## config.mk

```make
export PLATFORM = asap7
export DESIGN_NAME = alu_issue_ctrl
export DESIGN_NICKNAME = d
export VERILOG_FILES = /design/src/rtl/alu_issue_ctrl.sv
export SDC_FILE = /design/constraint.sdc
export NUM_CORES = 1
export LEC_CHECK = 0
export ABC_AREA = 1
export BUFFER_PORTS_ARGS = -buffer_cell BUFx2_ASAP7_75t_R
export CAP_MARGIN = 20
export CORE_MARGIN = 1.5
export CORE_UTILIZATION = 60
export CORNER = TC
export CTS_CLUSTER_SIZE = 30
export DETAILED_ROUTE_END_ITERATION = 12
export GPL_TIMING_DRIVEN = 0
export PLACE_DENSITY_LB_ADDON = 0.25
export SYNTH_ARGS = -nofsm -noshare
export SYNTH_HDL_FRONTEND = slang
export SYNTH_SLANG_ARGS = --single-unit
```

## constraint.sdc

```tcl
# times in ps, capacitances in fF
create_clock -name i_clk -period 430 [get_ports i_clk]
set_input_delay 43 -clock i_clk [delete_from_list [all_inputs] [get_ports i_clk]]
set_output_delay 43 -clock i_clk [all_outputs]
set_load 3 [all_outputs]
```

## src/rtl/alu_issue_ctrl.sv

```systemverilog
// rtl/alu_issue_ctrl.sv - RV32I ALU-class decode into a 2-entry issue FIFO
// Optional feature macro: ALU_ISSUE_ILLEGAL_CNT_EN (saturating illegal-instruction counter)
module alu_issue_ctrl #(
  parameter int XLEN = 32
) (
  input  logic            i_clk,
  input  logic            i_rst_n,
  input  logic            i_valid,
  output logic            o_ready,
  input  logic [31:0]     i_instr,
  input  logic [XLEN-1:0] i_pc,
  input  logic [XLEN-1:0] i_rs1_data,
  input  logic [XLEN-1:0] i_rs2_data,
  output logic            o_valid,
  input  logic            i_ready,
  output logic [XLEN-1:0] o_op_a,
  output logic [XLEN-1:0] o_op_b,
  output logic [3:0]      o_alu_op,
  output logic [4:0]      o_rd_addr,
  output logic            o_illegal,
  output logic [15:0]     o_illegal_cnt
);

  localparam logic [6:0] OPC_OP     = 7'h33;
  localparam logic [6:0] OPC_OP_IMM = 7'h13;
  localparam logic [6:0] OPC_LUI    = 7'h37;
  localparam logic [6:0] OPC_AUIPC  = 7'h17;
  localparam logic [6:0] OPC_LOAD   = 7'h03;
  localparam logic [6:0] OPC_STORE  = 7'h23;

  localparam logic [3:0] ALU_ADD  = 4'd0;
  localparam logic [3:0] ALU_SUB  = 4'd1;
  localparam logic [3:0] ALU_SLT  = 4'd2;
  localparam logic [3:0] ALU_SLTU = 4'd3;
  localparam logic [3:0] ALU_XOR  = 4'd4;
  localparam logic [3:0] ALU_OR   = 4'd5;
  localparam logic [3:0] ALU_AND  = 4'd6;
  localparam logic [3:0] ALU_SLL  = 4'd7;
  localparam logic [3:0] ALU_SRL  = 4'd8;
  localparam logic [3:0] ALU_SRA  = 4'd9;

  typedef struct packed {
    logic            illegal;
    logic [4:0]      rd;
    logic [3:0]      op;
    logic [XLEN-1:0] a;
    logic [XLEN-1:0] b;
  } entry_t;

  logic [6:0]      opcode;
  logic [2:0]      funct3;
  logic [6:0]      funct7;
  logic [XLEN-1:0] imm_i;
  logic [XLEN-1:0] imm_s;
  logic [XLEN-1:0] imm_u;
  logic [XLEN-1:0] shamt;
  logic            unused_rs1_field;

  assign opcode = i_instr[6:0];
  assign funct3 = i_instr[14:12];
  assign funct7 = i_instr[31:25];
  assign imm_i  = XLEN'($signed(i_instr[31:20]));
  assign imm_s  = XLEN'($signed({i_instr[31:25], i_instr[11:7]}));
  assign imm_u  = XLEN'($signed({i_instr[31:12], 12'b0}));
  assign shamt  = XLEN'(i_instr[24:20]);
  // Register indices arrive pre-read as rs1/rs2 data; only rd is carried.
  assign unused_rs1_field = ^i_instr[19:15];

  logic            legal;
  logic [3:0]      dec_op;
  logic [XLEN-1:0] dec_a;
  logic [XLEN-1:0] dec_b;
  logic [4:0]      dec_rd;
  entry_t          dec;

  always_comb begin
    legal  = 1'b1;
    dec_op = ALU_ADD;
    dec_a  = i_rs1_data;
    dec_b  = i_rs2_data;
    dec_rd = i_instr[11:7];
    case (opcode)
      OPC_OP: begin
        if (funct7 == 7'h00) begin
          case (funct3)
            3'd0:    dec_op = ALU_ADD;
            3'd1:    dec_op = ALU_SLL;
            3'd2:    dec_op = ALU_SLT;
            3'd3:    dec_op = ALU_SLTU;
            3'd4:    dec_op = ALU_XOR;
            3'd5:    dec_op = ALU_SRL;
            3'd6:    dec_op = ALU_OR;
            default: dec_op = ALU_AND;
          endcase
        end else if (funct7 == 7'h20 && funct3 == 3'd0) begin
          dec_op = ALU_SUB;
        end else if (funct7 == 7'h20 && funct3 == 3'd5) begin
          dec_op = ALU_SRA;
        end else begin
          legal = 1'b0;
        end
      end
      OPC_OP_IMM: begin
        dec_b = imm_i;
        case (funct3)
          3'd0: dec_op = ALU_ADD;
          3'd1: begin
            dec_op = ALU_SLL;
            dec_b  = shamt;
            legal  = (funct7 == 7'h00);
          end
          3'd2: dec_op = ALU_SLT;
          3'd3: dec_op = ALU_SLTU;
          3'd4: dec_op = ALU_XOR;
          3'd5: begin
            dec_b  = shamt;
            dec_op = (funct7 == 7'h20) ? ALU_SRA : ALU_SRL;
            legal  = (funct7 == 7'h00) || (funct7 == 7'h20);
          end
          3'd6:    dec_op = ALU_OR;
          default: dec_op = ALU_AND;
        endcase
      end
      OPC_LUI: begin
        dec_a = '0;
        dec_b = imm_u;
      end
      OPC_AUIPC: begin
        dec_a = i_pc;
        dec_b = imm_u;
      end
      OPC_LOAD:  dec_b = imm_i;
      OPC_STORE: begin
        dec_b  = imm_s;
        dec_rd = 5'd0;
      end
      default: legal = 1'b0;
    endcase

    dec.illegal = !legal;
    dec.rd      = legal ? dec_rd : 5'd0;
    dec.op      = legal ? dec_op : ALU_ADD;
    dec.a       = legal ? dec_a  : '0;
    dec.b       = legal ? dec_b  : '0;
  end

  entry_t     mem [2];
  logic [1:0] count;
  logic       wr_ptr;
  logic       rd_ptr;
  logic       push;
  logic       pop;

  assign o_ready = (count != 2'd2);
  assign o_valid = (count != 2'd0);
  assign push    = i_valid && o_ready;
  assign pop     = o_valid && i_ready;

  // Slots are cleared on reset so the presented head reads as all-zero.
  always_ff @(posedge i_clk) begin
    if (!i_rst_n) begin
      count  <= 2'd0;
      wr_ptr <= 1'b0;
      rd_ptr <= 1'b0;
      mem[0] <= '0;
      mem[1] <= '0;
    end else begin
      if (push) begin
        mem[wr_ptr] <= dec;
        wr_ptr      <= ~wr_ptr;
      end
      if (pop) begin
        rd_ptr <= ~rd_ptr;
      end
      count <= count + {1'b0, push} - {1'b0, pop};
    end
  end

  assign o_op_a    = mem[rd_ptr].a;
  assign o_op_b    = mem[rd_ptr].b;
  assign o_alu_op  = mem[rd_ptr].op;
  assign o_rd_addr = mem[rd_ptr].rd;
  assign o_illegal = mem[rd_ptr].illegal;

`ifdef ALU_ISSUE_ILLEGAL_CNT_EN
  logic [15:0] illegal_cnt;

  always_ff @(posedge i_clk) begin
    if (!i_rst_n) begin
      illegal_cnt <= 16'd0;
    end else if (push && dec.illegal && illegal_cnt != 16'hFFFF) begin
      illegal_cnt <= illegal_cnt + 16'd1;
    end
  end

  assign o_illegal_cnt = illegal_cnt;
`else
  assign o_illegal_cnt = 16'd0;
`endif

endmodule

```

==> run_results.csv, run 1 <==
group,metric,value,unit
placement,gp_congestion,0.586,
sta,period_needed,359,ps
global_routing,grt_pass1_vias,9435,
synthesis,seq_area_frac_synth,0.344,
synthesis,ys_ff_latch,153,
worst_setup_path,cpMaxStageDelayCell,"DFFHQNx1",
cells_and_area,syn2layout_area_growth,19.7,%
cts,cts_buffers,17,
worst_setup_path,crit_family,"buffers and inverters",
cts,clk_pin_slew,17,ps
worst_setup_path,path_cells,"BUFx2 > BUFx2 > NOR2x1 > AO21x1 > BUFx2",
sta,grt_setup_unrepaired,"no",
cells_and_area,layout_commonest_cell,"BUFx2",
drt,routed_wl,3150,microns
synthesis,ys_warn_count,1,
run_status,outcome,"complete, no violations",
cells_and_area,nets,1465,
sta,clock.fmax,2780,MHz
drt,drc,0,
cts,cts_tree,"done",
cts,cts_sinks,153,
cts,cts_setup_buffers,0,
synthesis,syn_area,130,sq um
drt,drtPass1Iterations,4,
cells_and_area,n_antenna_cell,0,
global_routing,grt-ovfl-total,0,
cts,clock_path_buffers,2,
cts,clkLatencyLatePin,85,ps
synthesis,ys_top_cells_by_area,"DFFHQNx1 34%, OAI21x1 15%, NAND2x1 12%",
worst_setup_path,path_class,"flop to output port",
sta,slew_violations,0,
cells_and_area,drive_above_1_share,0.282,
worst_setup_path,critPathArrivalTime,316,ps
pwr,leakage,149,nW
cts,cts_resized,0,
placement,io_buffer_count,205,
sta,holdWs,2.73,ps
global_routing,track_usage,0.118,
cts,cts_root_buf,"BUFx4",
drt,vias,10200,
sta,setup_viol,0,
worst_setup_path,cp-end-kind,"output port",
floorplanning,num_rows,54,
job,maxCapViolCount,0,
global_routing,grt_max_degree,17,
drt,vias_per_cell,7.04,
floorplanning,dieArea,314,sq um
global_routing,grt_pass1_wl,4830,microns
pwr,irDropWorstVdd,3.16,mV
floorplanning,io-pin-count,224,
sta,worst_pin_slew,77.8,ps
synthesis,syn_inst,1083,
synthesis,synth_top_area_frac,0.344,
floorplanning,die_x,17.7,microns
worst_setup_path,max_stage_delay,63,ps
worst_setup_path,crit_path_start_kind,"flop",
sta,max_slew_margin,0.757,
drt,ant_nets,0,
sta,fin_skew,4.91,ps
floorplanning,die_h,17.7,microns
sta,tns,0,ps
cells_and_area,layout_common_cells,"307 x BUFx2, 171 x NAND2x1, 165 x OAI21x1",
worst_setup_path,critPathMostFrequentCell,"BUFx2",
min_path,hold_class,"primary input to flop",
floorplanning,core_area,214,sq um
placement,dpl-instance-area,149,sq um
drt,first_iter_violations,232,
drt,wl_per_cell,2.17,microns
cells_and_area,fillCellCount,1190,
cells_and_area,fin_area,156,sq um
pwr,cellPowerDensity,7230,nW/um^2
placement,dpl.hpwl,2430,microns
sta,hold_viol,0,
floorplanning,start_util,0.606,
synthesis,yosysTopAreaCell,"DFFHQNx1",
cts,h-tree-depth,4,
worst_setup_path,critPathRequiredTime,387,ps
synthesis,synth.avg_cell_area,0.120,sq um
worst_setup_path,path_max_fanout,10,
synthesis,synth_cell_type_count,22,
worst_setup_path,worst-path-buf-inv,3,
sta,fin_crit_sh,0.836,
[where the power goes]
| part | switching [mW] | leakage [nW] | internal (mW) |
|---|---|---|---|
| clock | 0.188 | 8.25 | 0.234 |
| sequential | 0.00709 | 33.5 | 0.438 |
| combinational | 0.178 | 107 | 0.0785 |
[flip-flops by register name, indices dropped and copies added, names as in the netlist, named ones only]
register / cells
count: 2
mem: 148
rd_ptr: 1
wr_ptr: 1
[cells in the mapped netlist (all sizes together)]
cell and number:
INV 93, NOR3 1, NAND3 23, NOR2 118, AND2 14, AOI21 22
AO21 83, OAI21 165, AND3 20, XNOR2 1, AO22 32, OA21 9
DFFHQN 153, XOR2 3, NAND2 172, OR3 74, BUF 99, TIELO 1
[worst min-delay path: cells and delay by family]
kind | cells | cell delay (ps)
buf+inv | 1 | 16
simple gates | 1 | 16
compound gates | 2 | 26
[kinds of logic after synthesis]
group           after synthesis  synth area share
flops                       153             0.344
compound gates              311             0.263
simple gates                422             0.300
buf+inv                     192            0.0880
other cells                   1          0.000337
xor+xnor                      4           0.00494
[layout make-up]
class                           count  area, sq um  area share
Buffer                             99         7.36      0.0473
Clock buffer                       21         4.48      0.0288
Clock inverter                     11         1.60      0.0103
Inverter                           93         4.07      0.0262
Multi-Input combinational cell    737         73.8       0.474
Sequential cell                   153         44.6       0.287
Tap cell                          108         3.15      0.0203
Tie cell                           16        0.700     0.00450
Timing Repair Buffer              216         15.7       0.101
[repair_timing]
action	CTS	global route
endpoints found under the setup margin	0	0
hold buffers	2	9
hold endpoints to repair	1	13
[worst paths after layout]
kind / start / end / slack (ps) / cells past startpoint
worst max register to register: count[0]$_SDFF_PN0_ / mem[0][62]$_SDFFCE_PN0P_ / 107 / 8
worst min register to register: mem[1][32]$_SDFFCE_PN0P_ / mem[1][32]$_SDFFCE_PN0P_ / 66 / 2
worst min-delay path: i_rs2_data[4] / mem[1][4]$_SDFFCE_PN0P_ / 3 / 4
worst max-delay path: flop / o_op_b[22] / 71 / 5
[layer usage]
layer,vias up,global-route usage,routed length (microns)
M7,-,0,0
M1,4012,-,-
M5,0,0.0367,144
M3,703,0.239,1510
M4,147,0.0480,403
M2,5376,0.255,1100
M6,0,0,0
[metrics by stage]
step,power (mW),util,std cells,setup slack [ps]
6_report,1.12,0.726,1454,70.5
4_1_cts,1.12,0.723,1445,70.0
3_5_place_dp,0.715,0.694,1411,81.9
2_1_floorplan,0.649,-,1098,136
3_3_place_gp,0.713,0.694,1411,84.1
5_1_grt,1.15,0.726,1454,61.4
(Power assumes the default switching activity.)
==> run 2: changes to the inputs <==
--- a/config.mk
+++ b/config.mk
@@ -9,7 +9,7 @@
 export BUFFER_PORTS_ARGS = -buffer_cell BUFx2_ASAP7_75t_R
 export CAP_MARGIN = 20
 export CORE_MARGIN = 1.5
-export CORE_UTILIZATION = 60
+export CORE_UTILIZATION = 56
 export CORNER = TC
 export CTS_CLUSTER_SIZE = 30
 export DETAILED_ROUTE_END_ITERATION = 12
==> constraint.sdc (replaced) <==
# times in ps, capacitances in fF
create_clock -name i_clk -period 350 [get_ports i_clk]
set_input_delay 35 -clock i_clk [delete_from_list [all_inputs] [get_ports i_clk]]
set_output_delay 35 -clock i_clk [all_outputs]
set_load 3 [all_outputs]
==> run 2 against run 1 <==
Clock power rose by 26%. Critical endpoint is now o_op_b[11]. Die area rose by 5.9%. Flip-flop and latch count did not move. Total power rose by 26%. Register-to-register slack got worse by 84 ps. Clock skew rose by 2.6 ps. Utilization barely moved. Final cell count rose by 6.5%. Critical path depth did not move. Routed wire length rose by 3.8%. Worst setup slack got worse by 67 ps.
==> run_results.csv, run 2 (synthesized netlist as in run 1, its figures left out) <==
group,metric,value,unit
placement,dpl-instance-area,149,sq um
placement,dp_worst_setup_slack,10.8,ps
worst_setup_path,r2r_slack,24,ps
min_path,min_to,"mem[1][8]$_SDFFCE_PN0P_",
pwr,cellPowerDensity,8650,nW/um^2
worst_setup_path,path_class,"flop to output port",
cells_and_area,largest_reg_flops,148,
sta,slew_violations,0,
cells_and_area,nets,1558,
global_routing,grt_max_degree,17,
sta,fin_crit_sh,0.991,
floorplanning,io-pin-count,224,
min_path,worstHoldStart,"i_instr[28]",
min_path,hold_depth,4,
pwr,leakage,156,nW
floorplanning,num_rows,55,
pwr,irDropWorstVdd,5.04,mV
floorplanning,core_area,225,sq um
cts,cts_root_buf,"BUFx4",
worst_setup_path,critPathRequiredTime,315,ps
sta,period_needed,347,ps
cts,h-tree-depth,4,
sta,worst_pin_slew,72.9,ps
placement,io_buffer_count,205,
floorplanning,die_h,18.2,microns
run_status,outcome,"complete, no violations",
global_routing,grt_pass1_wl,4930,microns
global_routing,track_usage,0.117,
cells_and_area,utilization,0.726,
cells_and_area,layout_commonest_cell,"BUFx2",
min_path,hold_class,"primary input to flop",
worst_setup_path,path_max_fanout,10,
worst_setup_path,rr_worst_depth,9,
sta,max_slew_margin,0.772,
global_routing,grt-ovfl-total,0,
drt,routed_wl,3270,microns
cts,clock_path_buffers,2,
drt,vias_per_cell,6.91,
drt,wl_per_cell,2.11,microns
drt,first_iter_violations,103,
placement,dpl.hpwl,2430,microns
sta,fin_ws,3.19,ps
sta,clock.fmax,2880,MHz
worst_setup_path,cp-end-kind,"output port",
worst_setup_path,r2r-end,"mem[0][65]$_SDFFCE_PN0P_",
placement,gp_congestion,0.586,
cells_and_area,syn2layout_area_growth,26.0,%
worst_setup_path,critPathArrivalTime,312,ps
job,maxCapViolCount,0,
sta,grt_setup_unrepaired,"yes",
floorplanning,die_x,18.2,microns
floorplanning,start_util,0.576,
cts,cts_sinks,153,
cells_and_area,fin_area,164,sq um
sta,fin_skew,7.55,ps
cells_and_area,layout_common_cells,"397 x BUFx2, 171 x NAND2x1, 165 x OAI21x1",
sta,setup_viol,0,
cells_and_area,largest_registers,"mem (148), count (2)",
cts,clkLatencyLatePin,87,ps
drt,ant_nets,0,
cts,cts_buffers,17,
floorplanning,dieArea,332,sq um
drt,vias,10700,
sta,hold_viol,0,
cts,cts_tree,"done",
sta,holdWs,2.29,ps
worst_setup_path,crit_path_start_kind,"flop",
cells_and_area,regMostFlops,"mem",
cts,clk_pin_slew,19,ps
global_routing,grt_pass1_vias,9878,
cts,cts_setup_buffers,0,
drt,drc,0,
worst_setup_path,r2r-start,"count[1]$_SDFF_PN0_",
drt,drtPass1Iterations,4,
cells_and_area,drive_above_1_share,0.328,
sta,tns,0,ps
cells_and_area,n_antenna_cell,0,
[run 2: worst max-delay path, cell delays in order, from the launching register on]
cell      delay (ps)
DFFHQNx1          64
BUFx2             39
BUFx2             50
NOR2x1            18
AO21x1            27
BUFx2             25
[run 2: stage by stage]
stage / instances / power, mW
finish: 1549 / 1.41
global route: 1549 / 1.44
CTS: 1536 / 1.41
detailed placement: 1413 / 0.878
global placement: 1413 / 0.877
floorplan: 1098 / 0.797
[run 2: routing by layer]
layer	vias up	wire length (microns)	track usage
M6	0	3	0
M2	5646	1180	0.262
M3	720	1560	0.234
M4	141	383	0.0412
M5	4	145	0.0354
M1	4198	-	-
M7	-	0	0
[run 2: cell type report]
cell class | instances | area [sq um]
Multi-Input combinational cell | 737 | 73.8
Fill cell | 1194 | 61.7
Sequential cell | 153 | 44.6
Timing Repair Buffer | 309 | 22.5
Buffer | 99 | 7.41
Clock buffer | 20 | 4.45
Inverter | 93 | 4.07
Tap cell | 110 | 3.21
Clock inverter | 12 | 2.83
Tie cell | 16 | 0.700
[run 2: power by group]
group	internal, mW	total (mW)	leakage [nW]	switching (mW)
clock network	0.293	0.531	8.50	0.239
registers	0.538	0.547	33.5	0.00874
logic	0.111	0.337	114	0.226
total	0.941	1.41	156	0.473
[run 2: timing repair]
action	4_1_cts	5_1_grt
gates cloned	0	0
hold buffers	91	13
endpoints found under the hold margin	126	20
endpoints found under the setup margin	6	43
resized for setup	1	2
[run 2: worst max path at each step]
stage	slack (ps)	endpoint	cells after the start	from
4_1_cts	0.3	o_alu_op[0]	5	flop
2_1_floorplan	56	mem[0][0]$_SDFFCE_PN0P_	8	count[0]$_SDFF_PN0_
6_report	3	o_op_b[11]	5	flop
3_3_place_gp	15	mem[1][43]$_SDFFCE_PN0P_	11	i_instr[2]
5_1_grt	-7	o_op_b[11]	5	flop
3_5_place_dp	11	mem[1][43]$_SDFFCE_PN0P_	11	i_instr[2]
==> run 3: changes to the inputs <==
--- a/config.mk
+++ b/config.mk
@@ -5,11 +5,10 @@
 export SDC_FILE = /design/constraint.sdc
 export NUM_CORES = 1
 export LEC_CHECK = 0
-export ABC_AREA = 1
+export ABC_AREA = 0
 export BUFFER_PORTS_ARGS = -buffer_cell BUFx2_ASAP7_75t_R
-export CAP_MARGIN = 20
 export CORE_MARGIN = 1.5
-export CORE_UTILIZATION = 56
+export CORE_UTILIZATION = 55
 export CORNER = TC
 export CTS_CLUSTER_SIZE = 30
 export DETAILED_ROUTE_END_ITERATION = 12
==> run 3 against run 2 <==
Clock power fell by 5.5%. Worst setup slack improved by 8.1 ps. Die area fell by 6.6%. Worst hold slack got worse by 0.086 ps. Synthesized cell count fell by 17%. Global-route usage rose by 0.36 points. Combinational power fell by 26%. Sequential power fell by 4%. Utilization rose by 1.2 points. Clock-buffer cell count fell by 1. Routed wire length fell by 2.5%. Via count fell by 3.4%. Critical path type unchanged.
==> run_results.csv, run 3 <==
group,metric,value,unit
run_status,outcome,"complete, no violations",
pwr,combPwrFrac,0.195,
global_routing,grt-ovfl-total,0,
min_path,min_to,"mem[0][49]$_SDFFCE_PN0P_",
cells_and_area,layout_common_cells,"429 x BUFx2, 153 x DFFHQNx1, 127 x INVx1",
synthesis,ys_top_cells_by_area,"DFFHQNx1 38%, OAI22x1 8.4%, AO32x1 8.2%",
cells_and_area,largest_registers,"mem (148), count (2)",
worst_setup_path,critPathRequiredTime,315,ps
pwr,finalPower,1.28,mW
pwr,leakage,145,nW
drt,drc,0,
drt,vias,10300,
synthesis,synth.avg_cell_area,0.131,sq um
floorplanning,num_rows,53,
floorplanning,start_util,0.563,
worst_setup_path,rr_worst_depth,7,
worst_setup_path,path_class,"flop to output port",
cells_and_area,largest_reg_flops,148,
worst_setup_path,crit_path_start_kind,"flop",
cells_and_area,syn2layout_area_growth,31.1,%
min_path,hold_depth,5,
sta,slew_violations,0,
worst_setup_path,r2r-end,"mem[1][36]$_SDFFCE_PN0P_",
cts,clkLatencyLatePin,85,ps
sta,fin_ws,11.2,ps
floorplanning,dieArea,310,sq um
worst_setup_path,cpMaxStageDelayCell,"DFFHQNx1",
floorplanning,die_x,17.6,microns
synthesis,seq_area_frac_synth,0.380,
synthesis,ys_ff_latch,153,
synthesis,syn_area,117,sq um
worst_setup_path,path_max_fanout,10,
synthesis,ys_warn_count,1,
sta,fin_skew,4.90,ps
synthesis,synth_commonest_cells,"153 x DFFHQNx1, 127 x INVx1, 83 x AO32x1",
worst_setup_path,path_cells,"BUFx2 > BUFx2 > OA21x2 > BUFx2",
synthesis,synthArstFlopShare,0,
drt,routed_wl,3190,microns
floorplanning,core_area,209,sq um
cts,cts_sinks,153,
sta,fin_crit_sh,0.968,
sta,setup_viol,0,
placement,dpl.hpwl,2370,microns
global_routing,grt_pass1_wl,4720,microns
worst_setup_path,r2r-start,"count[0]$_SDFF_PN0_",
floorplanning,io-pin-count,224,
synthesis,synthFlopType,"DFFHQNx1",
worst_setup_path,max_stage_delay,64,ps
synthesis,syn_inst,896,
drt,first_iter_violations,192,
pwr,cellPowerDensity,8300,nW/um^2
cts,clk_pin_slew,17,ps
worst_setup_path,critPathArrivalTime,304,ps
cells_and_area,layout_commonest_cell,"BUFx2",
cts,cts_tree,"done",
cells_and_area,regMostFlops,"mem",
worst_setup_path,worst-path-buf-inv,3,
drt,ant_nets,0,
cts,cts_buffers,17,
cts,cts_root_buf,"BUFx4",
synthesis,synth_top_area_frac,0.380,
worst_setup_path,r2r_slack,19,ps
cells_and_area,n_antenna_cell,0,
placement,io_buffer_count,203,
sta,clock.fmax,2950,MHz
worst_setup_path,crit_family,"buffers and inverters",
placement,dp_worst_setup_slack,39.7,ps
pwr,internal_power,903,uW
pwr,pwr-share-seq,0.412,
min_path,hold_class,"primary input to flop",
global_routing,grt_pass1_vias,9423,
synthesis,synth_cell_type_count,37,
drt,vias_per_cell,7.36,
cts,clock_path_buffers,2,
placement,post-place-cells,1220,
cells_and_area,drive_above_1_share,0.489,
worst_setup_path,cp-end-kind,"output port",
cells_and_area,fillCellCount,1031,
pwr,swShare,0.294,
pwr,irDropWorstVdd,3.86,mV
global_routing,grt_max_degree,17,
synthesis,yosysTopAreaCell,"DFFHQNx1",
sta,max_slew_margin,0.718,
job,maxCapViolCount,0,
sta,period_needed,339,ps
pwr,pwr-share-clk,0.393,
cts,h-tree-depth,4,
cells_and_area,nets,1417,
drt,drtPass1Iterations,6,
placement,gp_congestion,0.574,
floorplanning,die_h,17.6,microns
pwr,p_sw,375,uW
synthesis,yosysMostFrequentCell,"DFFHQNx1",
min_path,worstHoldStart,"i_pc[17]",
drt,wl_per_cell,2.27,microns
sta,worst_pin_slew,90.3,ps
global_routing,track_usage,0.121,
cells_and_area,finalNonFillerCells,1404,
sta,hold_viol,0,
worst_setup_path,critPathMostFrequentCell,"BUFx2",
==> run 3: changes by cell type in the layout (fill, tap and decap cells not counted), moves of 34 or more <==
cell and change:
OAI21x1 -163, NOR2x1 -110, NAND2x1 -89, AO32x1 +83, AO21x1 -75, OA21x2 +73, OAI22x1 +68, OR3x1 -48
INVx1 +34
==> run 3: cell type report <==
type | count | area, sq um | area share
buffer | 93 | 8.25 | 0.0536
clock buffer | 19 | 3.92 | 0.0255
clock inverter | 13 | 2.93 | 0.0190
inverter | 128 | 5.61 | 0.0364
multi-input combinational | 521 | 59.0 | 0.383
sequential | 153 | 44.6 | 0.290
tap | 106 | 3.09 | 0.0201
tie | 16 | 0.700 | 0.00454
timing repair buffer | 355 | 25.9 | 0.168
==> run 3: worst min-delay path: stages <==
cell and delay, ps:
BUFx2 15, AND3x1 15, AOI21x1 8, BUFx2 19, OAI22x1 9
==> run 3: logic make-up after synthesis <==
kind of cell,after synthesis,share of synthesized area
simple gates,201,0.154
compound gates,316,0.343
xor+xnor,3,0.00410
flops,153,0.380
fa+ha+maj,1,0.00112
other cells,1,0.000372
buf+inv,221,0.117
==> run 3: repair_timing <==
action / 4_1_cts / 5_1_grt
hold buffers: 135 / 17
setup buffers: 0 / 0
hold endpoints to repair: 102 / 24
setup endpoints to repair: 0 / 38
resized for setup: 0 / 5
==> run 3: layer usage <==
metal / track usage / vias to the layer above / routed length, microns
M7: 0 / - / 0
M6: 0 / 0 / 0
M5: 0.0449 / 4 / 201
M4: 0.0383 / 192 / 402
M3: 0.240 / 880 / 1490
M2: 0.266 / 5329 / 1090
M1: - / 3935 / -
==> run 3: how the worst max path moves through the flow <==
stage,start,end,slack [ps],cells past startpoint
after global placement,i_instr[2],mem[1][8]$_SDFFCE_PN0P_,41,8
final,flop,o_op_a[8],11,4
after global routing,flop,o_op_a[8],-0.6,4
after detailed placement,i_instr[2],mem[1][27]$_SDFFCE_PN0P_,40,8
after CTS,flop,o_op_b[14],7,5
after floorplan,count[0]$_SDFF_PN0_,mem[1][10]$_SDFFCE_PN0P_,74,7
==> run 3: metrics by stage <==
| stage | area (sq um) | hold WS [ps] | utilization | TNS, ps |
|---|---|---|---|---|
| global placement | 136 | 51.7 | 0.652 | 0 |
| global route | 154 | -0.216 | 0.738 | -0.570 |
| CTS | 153 | 0.00773 | 0.732 | 0 |
| floorplan | 118 | 45.4 | - | 0 |
| detailed placement | 136 | 52.2 | 0.652 | 0 |
| finish | 154 | 2.20 | 0.738 | 0 |
==> run 3: power groups by stage <==
stage | logic (mW) | clock network, mW | registers, mW
after global placement | 0.218 | 0 | 0.545
final | 0.250 | 0.502 | 0.527
after global routing | 0.259 | 0.518 | 0.526
after detailed placement | 0.219 | 0 | 0.546
after floorplan | 0.146 | 0 | 0.545
after CTS | 0.245 | 0.502 | 0.527
